File: src/rtl/serial_cmp_accumulator_if.sv
// Handshake and result bundle between a chunk-result source and serial_cmp_accumulator.
// The master side supplies start and chunk codes; the slave side returns status and the wide result.
interface serial_cmp_accumulator_if #(
    parameter int unsigned CNT_W = 8
);
    logic             start;
    logic             chunk_valid;
    logic             gt_in;
    logic             lt_in;
    logic             eq_in;
    logic             busy;
    logic             done;
    logic             gt;
    logic             lt;
    logic             eq;
    logic             err;
    logic [CNT_W-1:0] chunk_cnt;

    modport master (
        output start, chunk_valid, gt_in, lt_in, eq_in,
        input  busy, done, gt, lt, eq, err, chunk_cnt
    );

    modport slave (
        input  start, chunk_valid, gt_in, lt_in, eq_in,
        output busy, done, gt, lt, eq, err, chunk_cnt
    );
endinterface

File: src/rtl/serial_cmp_accumulator.sv
// Folds MSB-first per-chunk gt/lt/eq codes into one wide magnitude-compare result.
// The first legal non-equal chunk decides; non-one-hot codes flag err and void the result.
module serial_cmp_accumulator #(
    parameter int unsigned NUM_CHUNKS = 4,
    parameter int unsigned CNT_W      = 8
) (
    input  logic                     clk,
    input  logic                     rst,
    serial_cmp_accumulator_if.slave  bus
);
    typedef enum logic [1:0] {
        IDLE  = 2'd0,
        ACCUM = 2'd1,
        DONE  = 2'd2
    } state_t;

    localparam logic [CNT_W-1:0] LAST_CNT = CNT_W'(NUM_CHUNKS - 1);

    state_t           state, state_n;
    logic [CNT_W-1:0] cnt, cnt_n;
    logic             decided, decided_n;
    logic             gt_q, gt_n;
    logic             lt_q, lt_n;
    logic             eq_q, eq_n;
    logic             err_q, err_n;
    logic [2:0]       code;
    logic             legal;

    assign code  = {bus.gt_in, bus.lt_in, bus.eq_in};
    assign legal = (code == 3'b100) || (code == 3'b010) || (code == 3'b001);

    always_ff @(posedge clk or posedge rst) begin
        if (rst) begin
            state   <= IDLE;
            cnt     <= '0;
            decided <= 1'b0;
            gt_q    <= 1'b0;
            lt_q    <= 1'b0;
            eq_q    <= 1'b0;
            err_q   <= 1'b0;
        end else begin
            state   <= state_n;
            cnt     <= cnt_n;
            decided <= decided_n;
            gt_q    <= gt_n;
            lt_q    <= lt_n;
            eq_q    <= eq_n;
            err_q   <= err_n;
        end
    end

    always_comb begin
        state_n   = state;
        cnt_n     = cnt;
        decided_n = decided;
        gt_n      = gt_q;
        lt_n      = lt_q;
        eq_n      = eq_q;
        err_n     = err_q;

        // start wins in every state; a chunk presented alongside it is dropped
        if (bus.start) begin
            state_n   = ACCUM;
            cnt_n     = '0;
            decided_n = 1'b0;
            gt_n      = 1'b0;
            lt_n      = 1'b0;
            eq_n      = 1'b0;
            err_n     = 1'b0;
        end else begin
            unique case (state)
                IDLE: ;
                ACCUM: begin
                    if (bus.chunk_valid) begin
                        if (!legal) begin
                            err_n = 1'b1;
                        end else if (!decided && (bus.gt_in || bus.lt_in)) begin
                            gt_n      = bus.gt_in;
                            lt_n      = bus.lt_in;
                            decided_n = 1'b1;
                        end
                        // Final flags are resolved on the accepting edge so they are valid during DONE
                        if (cnt == LAST_CNT) begin
                            state_n = DONE;
                            if (err_n) begin
                                gt_n = 1'b0;
                                lt_n = 1'b0;
                                eq_n = 1'b0;
                            end else begin
                                eq_n = !decided_n;
                            end
                        end else begin
                            cnt_n = cnt + CNT_W'(1);
                        end
                    end
                end
                DONE:    state_n = IDLE;
                default: state_n = IDLE;
            endcase
        end
    end

    assign bus.busy      = (state == ACCUM);
    assign bus.done      = (state == DONE);
    assign bus.gt        = gt_q;
    assign bus.lt        = lt_q;
    assign bus.eq        = eq_q;
    assign bus.err       = err_q;
    assign bus.chunk_cnt = cnt;
endmodule

File: src/flat_wrapper.sv
// flat-port wrapper written by rule: the top's interface ports become plain ports
module serial_cmp_accumulator_flat 
#(
    parameter int unsigned NUM_CHUNKS = 4,
    parameter int unsigned CNT_W      = 8
)
  (clk, rst, bus_start, bus_chunk_valid, bus_gt_in, bus_lt_in, bus_eq_in, bus_busy, bus_done, bus_gt, bus_lt, bus_eq, bus_err, bus_chunk_cnt);
  serial_cmp_accumulator_if #(.CNT_W(CNT_W)) bus_i ();
  input  logic clk;
  input  logic rst;
  input wire logic [$bits(bus_i.start)-1:0] bus_start;
  input wire logic [$bits(bus_i.chunk_valid)-1:0] bus_chunk_valid;
  input wire logic [$bits(bus_i.gt_in)-1:0] bus_gt_in;
  input wire logic [$bits(bus_i.lt_in)-1:0] bus_lt_in;
  input wire logic [$bits(bus_i.eq_in)-1:0] bus_eq_in;
  output wire logic [$bits(bus_i.busy)-1:0] bus_busy;
  output wire logic [$bits(bus_i.done)-1:0] bus_done;
  output wire logic [$bits(bus_i.gt)-1:0] bus_gt;
  output wire logic [$bits(bus_i.lt)-1:0] bus_lt;
  output wire logic [$bits(bus_i.eq)-1:0] bus_eq;
  output wire logic [$bits(bus_i.err)-1:0] bus_err;
  output wire logic [$bits(bus_i.chunk_cnt)-1:0] bus_chunk_cnt;
  assign bus_i.start = bus_start;
  assign bus_i.chunk_valid = bus_chunk_valid;
  assign bus_i.gt_in = bus_gt_in;
  assign bus_i.lt_in = bus_lt_in;
  assign bus_i.eq_in = bus_eq_in;
  assign bus_busy = bus_i.busy;
  assign bus_done = bus_i.done;
  assign bus_gt = bus_i.gt;
  assign bus_lt = bus_i.lt;
  assign bus_eq = bus_i.eq;
  assign bus_err = bus_i.err;
  assign bus_chunk_cnt = bus_i.chunk_cnt;
  serial_cmp_accumulator #(.NUM_CHUNKS(NUM_CHUNKS), .CNT_W(CNT_W)) u_core (.clk(clk), .rst(rst), .bus(bus_i));
endmodule
File: config.mk
export PLATFORM = ihp-sg13g2
export DESIGN_NAME = serial_cmp_accumulator_flat
export DESIGN_NICKNAME = d
export VERILOG_FILES = /design/src/rtl/serial_cmp_accumulator_if.sv /design/src/rtl/serial_cmp_accumulator.sv /design/src/flat_wrapper.sv
export SDC_FILE = /design/constraint.sdc
export NUM_CORES = 1
export LEC_CHECK = 0
export ABC_AREA = 1
export BUFFER_PORTS_ARGS = -buffer_cell sg13g2_buf_2
export CAP_MARGIN = 30
export CORE_AREA = 18 18 81 84
export CTS_CLUSTER_DIAMETER = 80
export DETAILED_ROUTE_END_ITERATION = 10
export DIE_AREA = 0 0 99 102
export SYNTH_ARGS = -nofsm -noshare
export SYNTH_HDL_FRONTEND = slang
export SYNTH_SLANG_ARGS = --single-unit
File: constraint.sdc
create_clock -name clk -period 1 [get_ports clk]
set_input_delay 0.1 -clock clk [delete_from_list [all_inputs] [get_ports clk]]
set_output_delay 0.1 -clock clk [all_outputs]
set_load 0.03 [all_outputs]
## Word-level counts from Yosys, hierarchy flattened

Cells that the tools add are included.

| operators by class | value |
|---|---|
| add/sub/neg operators | 1 |
| equal/unequal tests | 10 |
| muxes and demuxes | 42 |
| reductions and logical operators | 14 |

Operator list:

| operator | number |
|---|---|
| 1-bit 2-to-1 mux | 34 |
| 8-bit 2-to-1 mux | 4 |
| 3-bit AND reduction | 3 |
| 8-bit by 1-bit adder with 8-bit output, second input constant | 1 |
| 8-bit by 2-bit equality test with 1-bit output, second input constant | 1 |
| 2-bit 2-to-1 mux | 3 |
| 2-bit nonzero test | 3 |
| 2-bit inequality test, second input constant | 2 |
| 2-bit case mux with 2 select lines | 1 |
| 3-bit by 1-bit equality test with 1-bit output, second input constant | 1 |
| 3-bit by 2-bit equality test with 1-bit output, second input constant | 1 |
| 3-bit equality test, second input constant | 1 |
| 1-bit logical OR | 3 |
| 3-bit by 2-bit inequality test with 1-bit output, second input constant | 1 |
| 3-bit inequality test, second input constant | 1 |
| 2-bit by 1-bit equality test with 1-bit output, second input constant | 1 |
| 2-bit equality test, second input constant | 1 |
| 1-bit zero test | 2 |
| 2-bit zero test | 1 |
| 2-bit AND reduction | 1 |
| 1-bit logical AND | 1 |

| word-level totals | value |
|---|---|
| register bits after elaboration | 15 |
| input bits | 7 |
| output and inout bits | 14 |

## Logic depth before layout (Yosys ltp)

Gate-level depths: netlist of the first run.

| depth | value |
|---|---|
| word-level depth | 13 |
| gate-level depth with buffers | 9 |

## Worst setup path after synthesis of the first run

Ideal clock, no wire load.

| timing path | value |
|---|---|
| kind | register to register |
| start | register u_core.state[0] |
| end | register u_core.cnt[7], in the netlist u_core.bus.chunk_cnt[7] |
| setup time | 119 ps |
| arrival | 878 ps |
| data required time | 881 ps |
| slack | 3 ps |
| cell stages (with the launch flop) | 9 |
| buffers on the path | 0 |
| clock period less this slack | 997 ps |
| cell sequence | dfrbpq_1 > inv_4 > nor2_2 > inv_2 > nor2_2 > nand2_2 > nand2_2 > nand4_1 > nand2_1 |

| between the ends | value |
|---|---|
| cells in the longest elaborated chain, start to end | 3 |

RTL lines:

| what | RTL line | RTL |
|---|---|---|
| start: declaration | serial_cmp_accumulator.sv:19 | `state_t state, state_n;` |
| start signal: assignment | serial_cmp_accumulator.sv:42 | `state <= state_n;` |
| 2-bit by 1-bit equality test with 1-bit output | n/a |  |
| named net bus_busy | flat_wrapper.sv:16 | `output wire logic [$bits(bus_i.busy)-1:0] bus_busy;` |
| 2-bit nonzero test (no source line) | n/a |  |
| 3-bit AND reduction (no source line) | n/a |  |
| end signal: assignment | serial_cmp_accumulator.sv:43 | `cnt <= cnt_n;` |
| end: declaration | serial_cmp_accumulator.sv:20 | `logic [CNT_W-1:0] cnt, cnt_n;` |

The timed path passes the listed nets, and every way through them passes these cells.
A chain may end at the register's enable or synchronous reset.

## Worst setup path in the final report of the first run

| timing path | value |
|---|---|
| start | register u_core.cnt[6], in the netlist u_core.bus.chunk_cnt[6] |
| end | register u_core.gt_q, in the netlist u_core.bus.gt |

| between the ends | value |
|---|---|
| cells in the longest elaborated chain, start to end | 5 |

RTL lines:

| what | RTL line | RTL |
|---|---|---|
| 8-bit by 2-bit equality test with 1-bit output | serial_cmp_accumulator.sv:83 | `if (cnt == LAST_CNT) begin` |
| 1-bit 2-to-1 mux | serial_cmp_accumulator.sv:83 |  |
| 1-bit 2-to-1 mux | serial_cmp_accumulator.sv:74 | `if (bus.chunk_valid) begin` |
| 1-bit 2-to-1 mux | serial_cmp_accumulator.sv:71 | `unique case (state)` |
| 1-bit 2-to-1 mux | serial_cmp_accumulator.sv:62 | `if (bus.start) begin` |
| end signal: assignment | serial_cmp_accumulator.sv:45 | `gt_q <= gt_n;` |
| end: declaration | serial_cmp_accumulator.sv:22 | `logic gt_q, gt_n;` |

Every way passes these cells. The select of a mux whose other input is x is not followed.

==> results of run 1 <==
[flip-flops by register name (all words and copies together), names as in the netlist]
register              cells
u_core.decided            1
u_core.bus.gt             1
u_core.bus.eq             1
u_core.bus.chunk_cnt      8
u_core.bus.err            1
u_core.state              2
u_core.bus.lt             1
[placed cells by master, fill, tap and decap left out, drive strengths merged]
cell,synthesis,routed
nand2b,4,4
nor2,15,15
nand2,19,19
nor4,3,3
nand3,8,8
a21o,1,1
buf,1,41
inv,20,21
nor3,5,5
a21oi,8,8
dfrbpq,15,15
nor2b,1,1
nand4,3,3
o21ai,8,8
[power breakdown]
part	switching, mW	internal, mW
logic	0.0897	0.0487
clock network	0.135	0.102
registers	0.0104	0.834
[worst register-to-register path, stage delays in order (launching register included)]
cell and delay (ps):
dfrbpq_2 200, inv_2 50, nand2b_1 90, nor2_2 70, nand2_2 80, buf_4 90
inv_1 40, nor2_1 30, nand2b_1 100, nand3_1 50, nand2_1 50
[metrics by stage]
step / worst slack, ps / cells
6_report: 43.7 / 152
5_1_grt: -26.0 / 152
4_1_cts: 1.31 / 144
3_5_place_dp: 36.2 / 137
3_3_place_gp: 59.7 / 137
2_1_floorplan: 2.89 / 111
[Yosys cell counts, drive strengths merged]
library cell / count
nand4: 3
nor2b: 1
dfrbpq: 15
o21ai: 8
nand3: 8
nand2b: 4
nand2: 19
a21o: 1
inv: 20
nor2: 15
nor3: 5
a21oi: 8
buf: 1
nor4: 3
[cell type report]
type | count | share of cell area (%)
timing repair buffer | 36 | 16.1
sequential | 15 | 39.0
multi-input combinational | 75 | 36.0
clock inverter | 1 | 0.285
clock buffer | 5 | 2.37
inverter | 20 | 6.26
[kinds of logic after synthesis]
kind of cell | after synthesis | synth area share (%)
DFF | 15 | 48.1
buffers and inverters | 21 | 8.08
AOI/OAI and AO/OA | 17 | 10.3
and+or+nand+nor | 58 | 33.5
[routing by layer]
layer / track usage (%) / routed length, um / vias up
Metal5: 0 / 0 / -
Metal1: - / - / 453
Metal2: 10.7 / 1580 / 365
Metal3: 6.87 / 1310 / 23
Metal4: 0 / 98 / 0
[what timing repair did]
action                     4_1_cts  5_1_grt
setup endpoints to repair        1       11
pin swaps                        0        6
gates resized for setup          0       14
setup buffers                    1        8
[how the worst max path moves through the flow]
| stage | end | slack [ps] | depth (start not counted) |
|---|---|---|---|
| final | u_core.bus.gt | 40 | 10 |
| after global routing | u_core.bus.chunk_cnt[6] | -30 | 7 |
| after CTS | u_core.bus.chunk_cnt[6] | 1 | 7 |
| after detailed placement | u_core.bus.chunk_cnt[5] | 40 | 7 |
| after global placement | u_core.bus.chunk_cnt[6] | 60 | 7 |
| after floorplan | u_core.bus.chunk_cnt[7] | 3 | 8 |
==> summary.txt, run 1 <==
Outcome
  • Status: complete, no violations

Die
  • Die Span Y: 102 um
  • Tap Cells: 0
  • Ports: 21
  • Core area: 0.00401 mm2
  • Initial core utilization: 38.1%
  • Die Wd: 99 um
  • Rows: 17
  • Full die area: 0.0101 mm2

Setup path
  • Critical R2R Launch: u_core.bus.chunk_cnt[6]
  • R2r setup slk: 40 ps
  • Worst setup EP type: flop
  • Setup CP Type: reg -> reg
  • Worst Path Arrival: 1020 ps
  • Crit path launch type: flop
  • Buf/Inv on CP: 3
  • Critical path fanouts, max: 4
  • Critical path cell sequence: inv_2 -> nand2b_1 -> nor2_2 -> nand2_2 -> buf_4 -> inv_1 -> nor2_1 -> nand2b_1 -> nand3_1 -> nand2_1
  • Critical path launch point: u_core.bus.chunk_cnt[6]
  • Slowest stage delay, CP: 200 ps
  • Reg2Reg Depth: 10
  • CP max stage cell: dfrbpq_2
  • Most frequent CP cell: nand2b_1
  • R2R Path End: u_core.bus.gt
  • Critical path's top delay family: simple AND/OR/NAND/NOR gates
  • Critical path required time: 1070 ps

Power
  • Power Total: 1.22 mW
  • Pwr/cell area: 638 mW/mm2
  • VDD IR max: 0.00404 V
  • Leak: 137 nW

Synthesis
  • Area contributors post-synth: dfrbpq_1 (48%), nand2_1 (7.6%), inv_1 (6.4%), nor2_1 (6.2%), a21oi_1 (4.8%)
  • Synthesized area: 0.00153 mm2
  • Mean Syn Cell Area: 13.8 um2
  • Post-synthesis sequential area ratio: 48.1%
  • Yosys Warn Count: 1
  • Post-Syn Nets: 118
  • Top-area cell type share of the netlist area: 48.1%
  • Flops & latches, synth: 15
  • Yosys top cell by area: dfrbpq_1
  • Post-synthesis cell count: 111
  • Post-synth cell types: 20

Cells and area
  • # diodes: 0
  • Filler cells: 256
  • Area Growth Syn to Fin: 25.2%
  • Final core occ: 47.7%
  • Final #Nets: 160
  • Register area: 746 um2
  • Design Area, Final: 0.00191 mm2
  • Share of cells above drive strength 1: 32.9%
  • Multi-input logic area: 688 um2

Clocking
  • Total CTS buffers: 5
  • Reg clk slew, reported paths: 50 ps
  • CTS HTree Levels: 2
  • CTS root buffer: buf_2
  • Sink Count: 15
  • Hold Buf Count CTS: 0
  • Clock buffer depth: 2
  • Worst-Skew Late Latency: 180 ps
  • CTS tree: done

Timing
  • Max-fanout violation count: 0
  • Clk_skew: 4.85 ps
  • Final TNS setup: 0 ps
  • Min Tclk post-route: 956 ps
  • Hold Violations, Final: 0
  • Final worst-path cycle share: 95.6%
  • Setup-failing EPs final: 0
  • WHS: 80.3 ps
  • Slew @ Worst Pin: 211 ps
  • Max-slew violations: 0
  • Worst slew margin: 91.6%
  • Fmax achieved: 1050 MHz

Global route
  • Antenna violations before repair: 0
  • Global-route wire length before repair: 4630 um
  • GR Overflow Total: 0
  • Largest net degree at the start of global routing: 9
  • Vias in the first global route: 801
  • Total GRT Usage: 4.31%

Hold path
  • Hold Path Depth: 2
  • WHS Endpoint: u_core.bus.err
  • Worst min path class: in -> reg
  • Min-delay src: bus_start

Detailed routing
  • DR iter-0 viols: 81
  • DR DRC count: 0
  • Average wire per standard cell: 19.7 um
  • Pre-antenna DRT Iters: 4
  • Routed vias: 841
  • Routed vias/inst: 5.53
  • Routed Wire Length: 2990 um
  • Routed Antenna Nets: 0

Job
  • Max-Cap Viols: 0

Placement
  • Post-DP HPWL: 2210 um
  • Dpl cell area: 0.00175 mm2
  • RePlAce Congestion: 0.463
  • IO buf count: 20
Power figures use the tool's default switching activity.
==> inputs of run 2 (changes only) <==
==> constraint.sdc (replaced) <==
create_clock -name clk -period 0.9 [get_ports clk]
set_input_delay 0.09 -clock clk [delete_from_list [all_inputs] [get_ports clk]]
set_output_delay 0.09 -clock clk [all_outputs]
set_load 0.03 [all_outputs]
==> summary.txt, run 2 (synthesis gave the netlist of run 1 again) <==
Timing
  • Fmax achieved: 1130 MHz
  • RSZ-0062 raised after global routing: yes
  • Hold Violations, Final: 0
  • Min Tclk post-route: 889 ps
  • Max-slew violations: 0
  • WHS: 77.3 ps
  • Max-fanout violation count: 0
  • Final worst-path cycle share: 98.7%
  • Worst slew margin: 90.0%
  • Setup-failing EPs final: 0
  • Slew @ Worst Pin: 251 ps
  • Clk_skew: 9.95 ps

Global route
  • Total GRT Usage: 4.58%
  • Global-route wire length before repair: 4890 um
  • Largest net degree at the start of global routing: 9
  • Vias in the first global route: 889
  • Antenna violations before repair: 0
  • GR Overflow Total: 0

Power
  • Pwr/cell area: 692 mW/mm2
  • Leak: 128 nW
  • VDD IR max: 0.00586 V
  • Power Total: 1.40 mW

Clocking
  • CTS root buffer: buf_2
  • Clock buffer depth: 2
  • Reg clk slew, reported paths: 50 ps
  • Total CTS buffers: 5
  • Sink Count: 15
  • Hold Buf Count CTS: 0
  • CTS tree: done
  • CTS HTree Levels: 2
  • Worst-Skew Late Latency: 190 ps

Cells and area
  • Final core occ: 50.4%
  • Commonest non-fill, non-tap cell in the layout: buf_1
  • Area Growth Syn to Fin: 32.2%
  • # diodes: 0
  • Final #Nets: 171
  • Share of cells above drive strength 1: 29.7%
  • Most frequent cells in the layout: buf_1 (27), buf_2 (26), inv_1 (18)
  • Max reg flops: 8
  • Final Non-Filler Cells: 165

Die
  • Tap Cells: 0
  • Rows: 17
  • Ports: 21
  • Initial core utilization: 38.1%
  • Die Wd: 99 um
  • Full die area: 0.0101 mm2
  • Die Span Y: 102 um
  • Core area: 0.00401 mm2

Setup path
  • Critical path required time: 960 ps
  • Critical path fanouts, max: 7
  • Setup CP Type: reg -> reg
  • Critical path cell sequence: inv_2 -> nand2b_1 -> nor2_2 -> nand2_2 -> nand2_2 -> nand2_2 -> o21ai_1
  • Worst Path Arrival: 950 ps
  • Crit path launch type: flop
  • CP max stage cell: dfrbpq_2
  • Worst setup EP type: flop
  • Slowest stage delay, CP: 200 ps
  • Most frequent CP cell: nand2_2

Placement
  • Post-DP HPWL: 2250 um
  • RePlAce Congestion: 0.461
  • IO buf count: 20
  • Dpl cells: 150

Detailed routing
  • Average wire per standard cell: 18.2 um
  • Routed Wire Length: 3000 um
  • Routed vias: 843
  • Routed vias/inst: 5.11
  • Metal2 Wirelength: 1680 um
  • Pre-antenna DRT Iters: 4
  • Metal4 wire length: 6 um
  • Routed Antenna Nets: 0
  • Metal3 Routed Length: 1310 um
  • DR iter-0 viols: 40
  • DR DRC count: 0

Outcome
  • Status: complete, no violations

Job
  • Max-Cap Viols: 0

Hold path
  • Worst min path class: in -> reg
-- run 2: layer usage --
layer / up-vias / global-route usage (%) / share of wire (%)
Metal4: 0 / 0 / 0.20
Metal5: - / 0 / 0
Metal2: 365 / 10.7 / 56
Metal1: 476 / - / -
Metal3: 2 / 7.84 / 44
-- run 2: metrics by stage --
stage | setup WS (ps) | TNS [ps] | instance area [um2]
after global routing | -74.7 | -478 | 2020
final | 11.5 | 0 | 2020
after CTS | -0.127 | -0.127 | 1950
after detailed placement | -38.8 | -60.5 | 1850
after floorplan | -78.2 | -496 | 1530
after global placement | -13.9 | -20.4 | 1850
-- run 2: layout make-up --
type                            instances  area, um2
Clock inverter                          1       5.44
Fill cell                             266       1990
Clock buffer                            7       59.9
Inverter                               20        118
Multi-Input combinational cell         75        697
Timing Repair Buffer                   47        396
Sequential cell                        15        744
-- run 2: worst paths after layout --
| check | start | endpoint | slack, ps | depth (start not counted) |
|---|---|---|---|---|
| max | u_core.bus.chunk_cnt[6] | u_core.bus.chunk_cnt[6] | 10 | 7 |
| min in group asynchronous | rst | u_core.state[0] | 330 | 3 |
| max in group asynchronous | rst | u_core.bus.chunk_cnt[5] | 500 | 3 |
| min | bus_start | u_core.decided | 80 | 2 |
| max reg2reg | u_core.bus.chunk_cnt[6] | u_core.bus.chunk_cnt[6] | 10 | 7 |
| min reg2reg | u_core.bus.eq | u_core.bus.eq | 290 | 2 |
-- run 2: power breakdown --
group | total [mW] | switching (mW) | internal (mW)
Sequential | 0.940 | 0.0120 | 0.928
Combinational | 0.159 | 0.100 | 0.0585
Clock | 0.300 | 0.162 | 0.138
Total | 1.40 | 0.274 | 1.12
-- run 2: timing repair --
item | 4_1_cts | 5_1_grt
endpoints found under the setup margin | 4 | 11
setup buffers | 3 | 5
pin swaps | 2 | 10
resized for setup | 3 | 13
hold endpoints to repair | 0 | 0
-- run 2: worst max-delay path, delay by kind of cell (launching register included) --
family / cells / cell delay, ps
DFF: 1 / 200
buffers and inverters: 1 / 30
and+or+nand+nor: 5 / 410
AOI/OAI and AO/OA: 1 / 120
==> inputs of run 3 (changes only) <==
==> constraint.sdc (replaced) <==
create_clock -name clk -period 0.8 [get_ports clk]
set_input_delay 0.08 -clock clk [delete_from_list [all_inputs] [get_ports clk]]
set_output_delay 0.08 -clock clk [all_outputs]
set_load 0.03 [all_outputs]
==> summary.txt, run 3 (synthesis gave the netlist of run 1 again) <==
Detailed routing
  • Routed Antenna Nets: 0
  • Average wire per standard cell: 18.0 um
  • Metal3 Routed Length: 1380 um
  • Routed vias/inst: 5.00
  • Metal2 Wirelength: 1840 um
  • Metal4 wire length: 57 um
  • Routed Wire Length: 3280 um
  • DR DRC count: 0
  • Pre-antenna DRT Iters: 4
  • DR iter-0 viols: 50
  • Routed vias: 910

Power
  • VDD IR max: 0.00637 V
  • Pwr/cell area: 736 mW/mm2
  • Leak: 119 nW

Clocking
  • CTS HTree Levels: 2
  • Sink Count: 15
  • Total CTS buffers: 5
  • Hold Buf Count CTS: 0
  • CTS tree: done
  • Clock buffer depth: 2
  • Reg clk slew, reported paths: 60 ps
  • CTS root buffer: buf_2
  • Worst-Skew Late Latency: 190 ps

Setup path
  • Crit path launch type: flop
  • Critical path launch point: u_core.state[0]
  • CP max stage cell: dfrbpq_2
  • Critical path cell sequence: inv_4 -> nor2_2 -> inv_2 -> nor2_2 -> nand2_2 -> buf_1 -> nor2_2 -> nor2_2 -> nor3_2
  • CP Depth: 9
  • Critical path's top delay family: simple AND/OR/NAND/NOR gates
  • Critical path fanouts, max: 6
  • R2R Path End: u_core.bus.chunk_cnt[1]
  • R2r setup slk: -150 ps
  • Slowest stage delay, CP: 210 ps
  • Reg2Reg Depth: 9
  • Worst setup EP type: flop
  • Critical path required time: 870 ps
  • Most frequent CP cell: nor2_2
  • Worst Path Arrival: 1030 ps
  • Setup CP Type: reg -> reg
  • Capture point of the worst path: u_core.bus.chunk_cnt[1]
  • Buf/Inv on CP: 3
  • Critical R2R Launch: u_core.state[0]

Global route
  • GR Overflow Total: 0
  • Largest net degree at the start of global routing: 9
  • Global-route wire length before repair: 5220 um
  • Total GRT Usage: 4.87%
  • Antenna violations before repair: 0
  • Vias in the first global route: 900

Outcome
  • Violated checks: negative setup slack
  • Status: complete, but fails checks

Die
  • Initial core utilization: 38.1%
  • Tap Cells: 0
  • Die Wd: 99 um
  • Die Span Y: 102 um
  • Rows: 17
  • Ports: 21
  • Full die area: 0.0101 mm2
  • Core area: 0.00401 mm2

Timing
  • Min Tclk post-route: 951 ps
  • Fmax achieved: 1050 MHz
  • Setup WS post-layout: -151 ps
  • Final worst-path cycle share: 119%
  • Max-slew violations: 0
  • RSZ-0062 raised after global routing: yes
  • Slew @ Worst Pin: 209 ps
  • WHS: 34.4 ps
  • Setup-failing EPs final: 15
  • Clk_skew: 9.43 ps
  • Hold Violations, Final: 0
  • Max-fanout violation count: 0
  • Worst slew margin: 91.7%

Cells and area
  • Final core occ: 54.6%
  • Final #Nets: 188
  • Most frequent cells in the layout: buf_1 (42), buf_2 (27), inv_1 (18)
  • Commonest non-fill, non-tap cell in the layout: buf_1
  • # diodes: 0
  • Max reg flops: 8
  • Design Area, Final: 0.00219 mm2
  • Share of cells above drive strength 1: 31.9%
  • Filler cells: 256
  • Area Growth Syn to Fin: 43.2%

Placement
  • IO buf count: 20
  • RePlAce Congestion: 0.461
  • Post-DP HPWL: 2490 um
  • Dpl cell area: 0.00194 mm2

Job
  • Max-Cap Viols: 0

Hold path
  • Worst min path class: in -> reg
-- run 3: cell count changes in the layout (fill, tap and decap cells not counted), moves of 2 or more --
| cell | before | now |
|---|---|---|
| nor3_1 | 4 | 2 |
| nor2_1 | 10 | 8 |
| nor2_2 | 5 | 7 |
| dfrbpq_2 | 5 | 9 |
| nor3_2 | 1 | 3 |
| buf_1 | 27 | 42 |
| dfrbpq_1 | 10 | 6 |
-- run 3: layout make-up --
class | count | area [um2] | area share [%]
Clock inverter | 1 | 5.44 | 0.249
Inverter | 20 | 122 | 5.56
Sequential cell | 15 | 751 | 34.3
Clock buffer | 7 | 59.9 | 2.74
Timing Repair Buffer | 64 | 537 | 24.5
Multi-Input combinational cell | 75 | 713 | 32.6
-- run 3: worst min-delay path by stage --
stage                 endpoint  depth (start not counted)       startpoint
6_report        u_core.bus.err                          2        bus_start
5_1_grt         u_core.bus.err                          2        bus_start
4_1_cts         u_core.bus.err                          2        bus_start
3_5_place_dp    u_core.bus.err                          2        bus_start
3_3_place_gp    u_core.bus.err                          2        bus_start
2_1_floorplan  u_core.state[1]                          2  bus_chunk_valid
-- run 3: power breakdown --
group,switching (mW),internal [mW]
Combinational,0.124,0.0828
Sequential,0.0130,1.04
Clock,0.192,0.155
-- run 3: timing repair --
item | in CTS | in global routing
hold endpoints to repair | 0 | 0
setup buffers | 5 | 13
pin swaps | 8 | 14
setup endpoints to repair | 14 | 16
resized for setup | 9 | 11
-- run 3: metrics by stage --
| stage | setup TNS [ps] | worst slack [ps] | instances | total power, mW |
|---|---|---|---|---|
| 6_report | -1240 | -151 | 182 | 1.61 |
| 2_1_floorplan | -1450 | -178 | 111 | 1.18 |
| 4_1_cts | -846 | -98.7 | 172 | 1.60 |
| 3_5_place_dp | -889 | -148 | 160 | 1.25 |
| 5_1_grt | -2420 | -213 | 182 | 1.68 |
| 3_3_place_gp | -645 | -104 | 160 | 1.25 |
-- run 3: metal layers --
metal	part of all wire [%]	up-vias	track usage (%)
Metal1	-	514	-
Metal2	56	380	12.3
Metal3	42	16	7.62
Metal4	1.7	0	0
Metal5	0	-	0
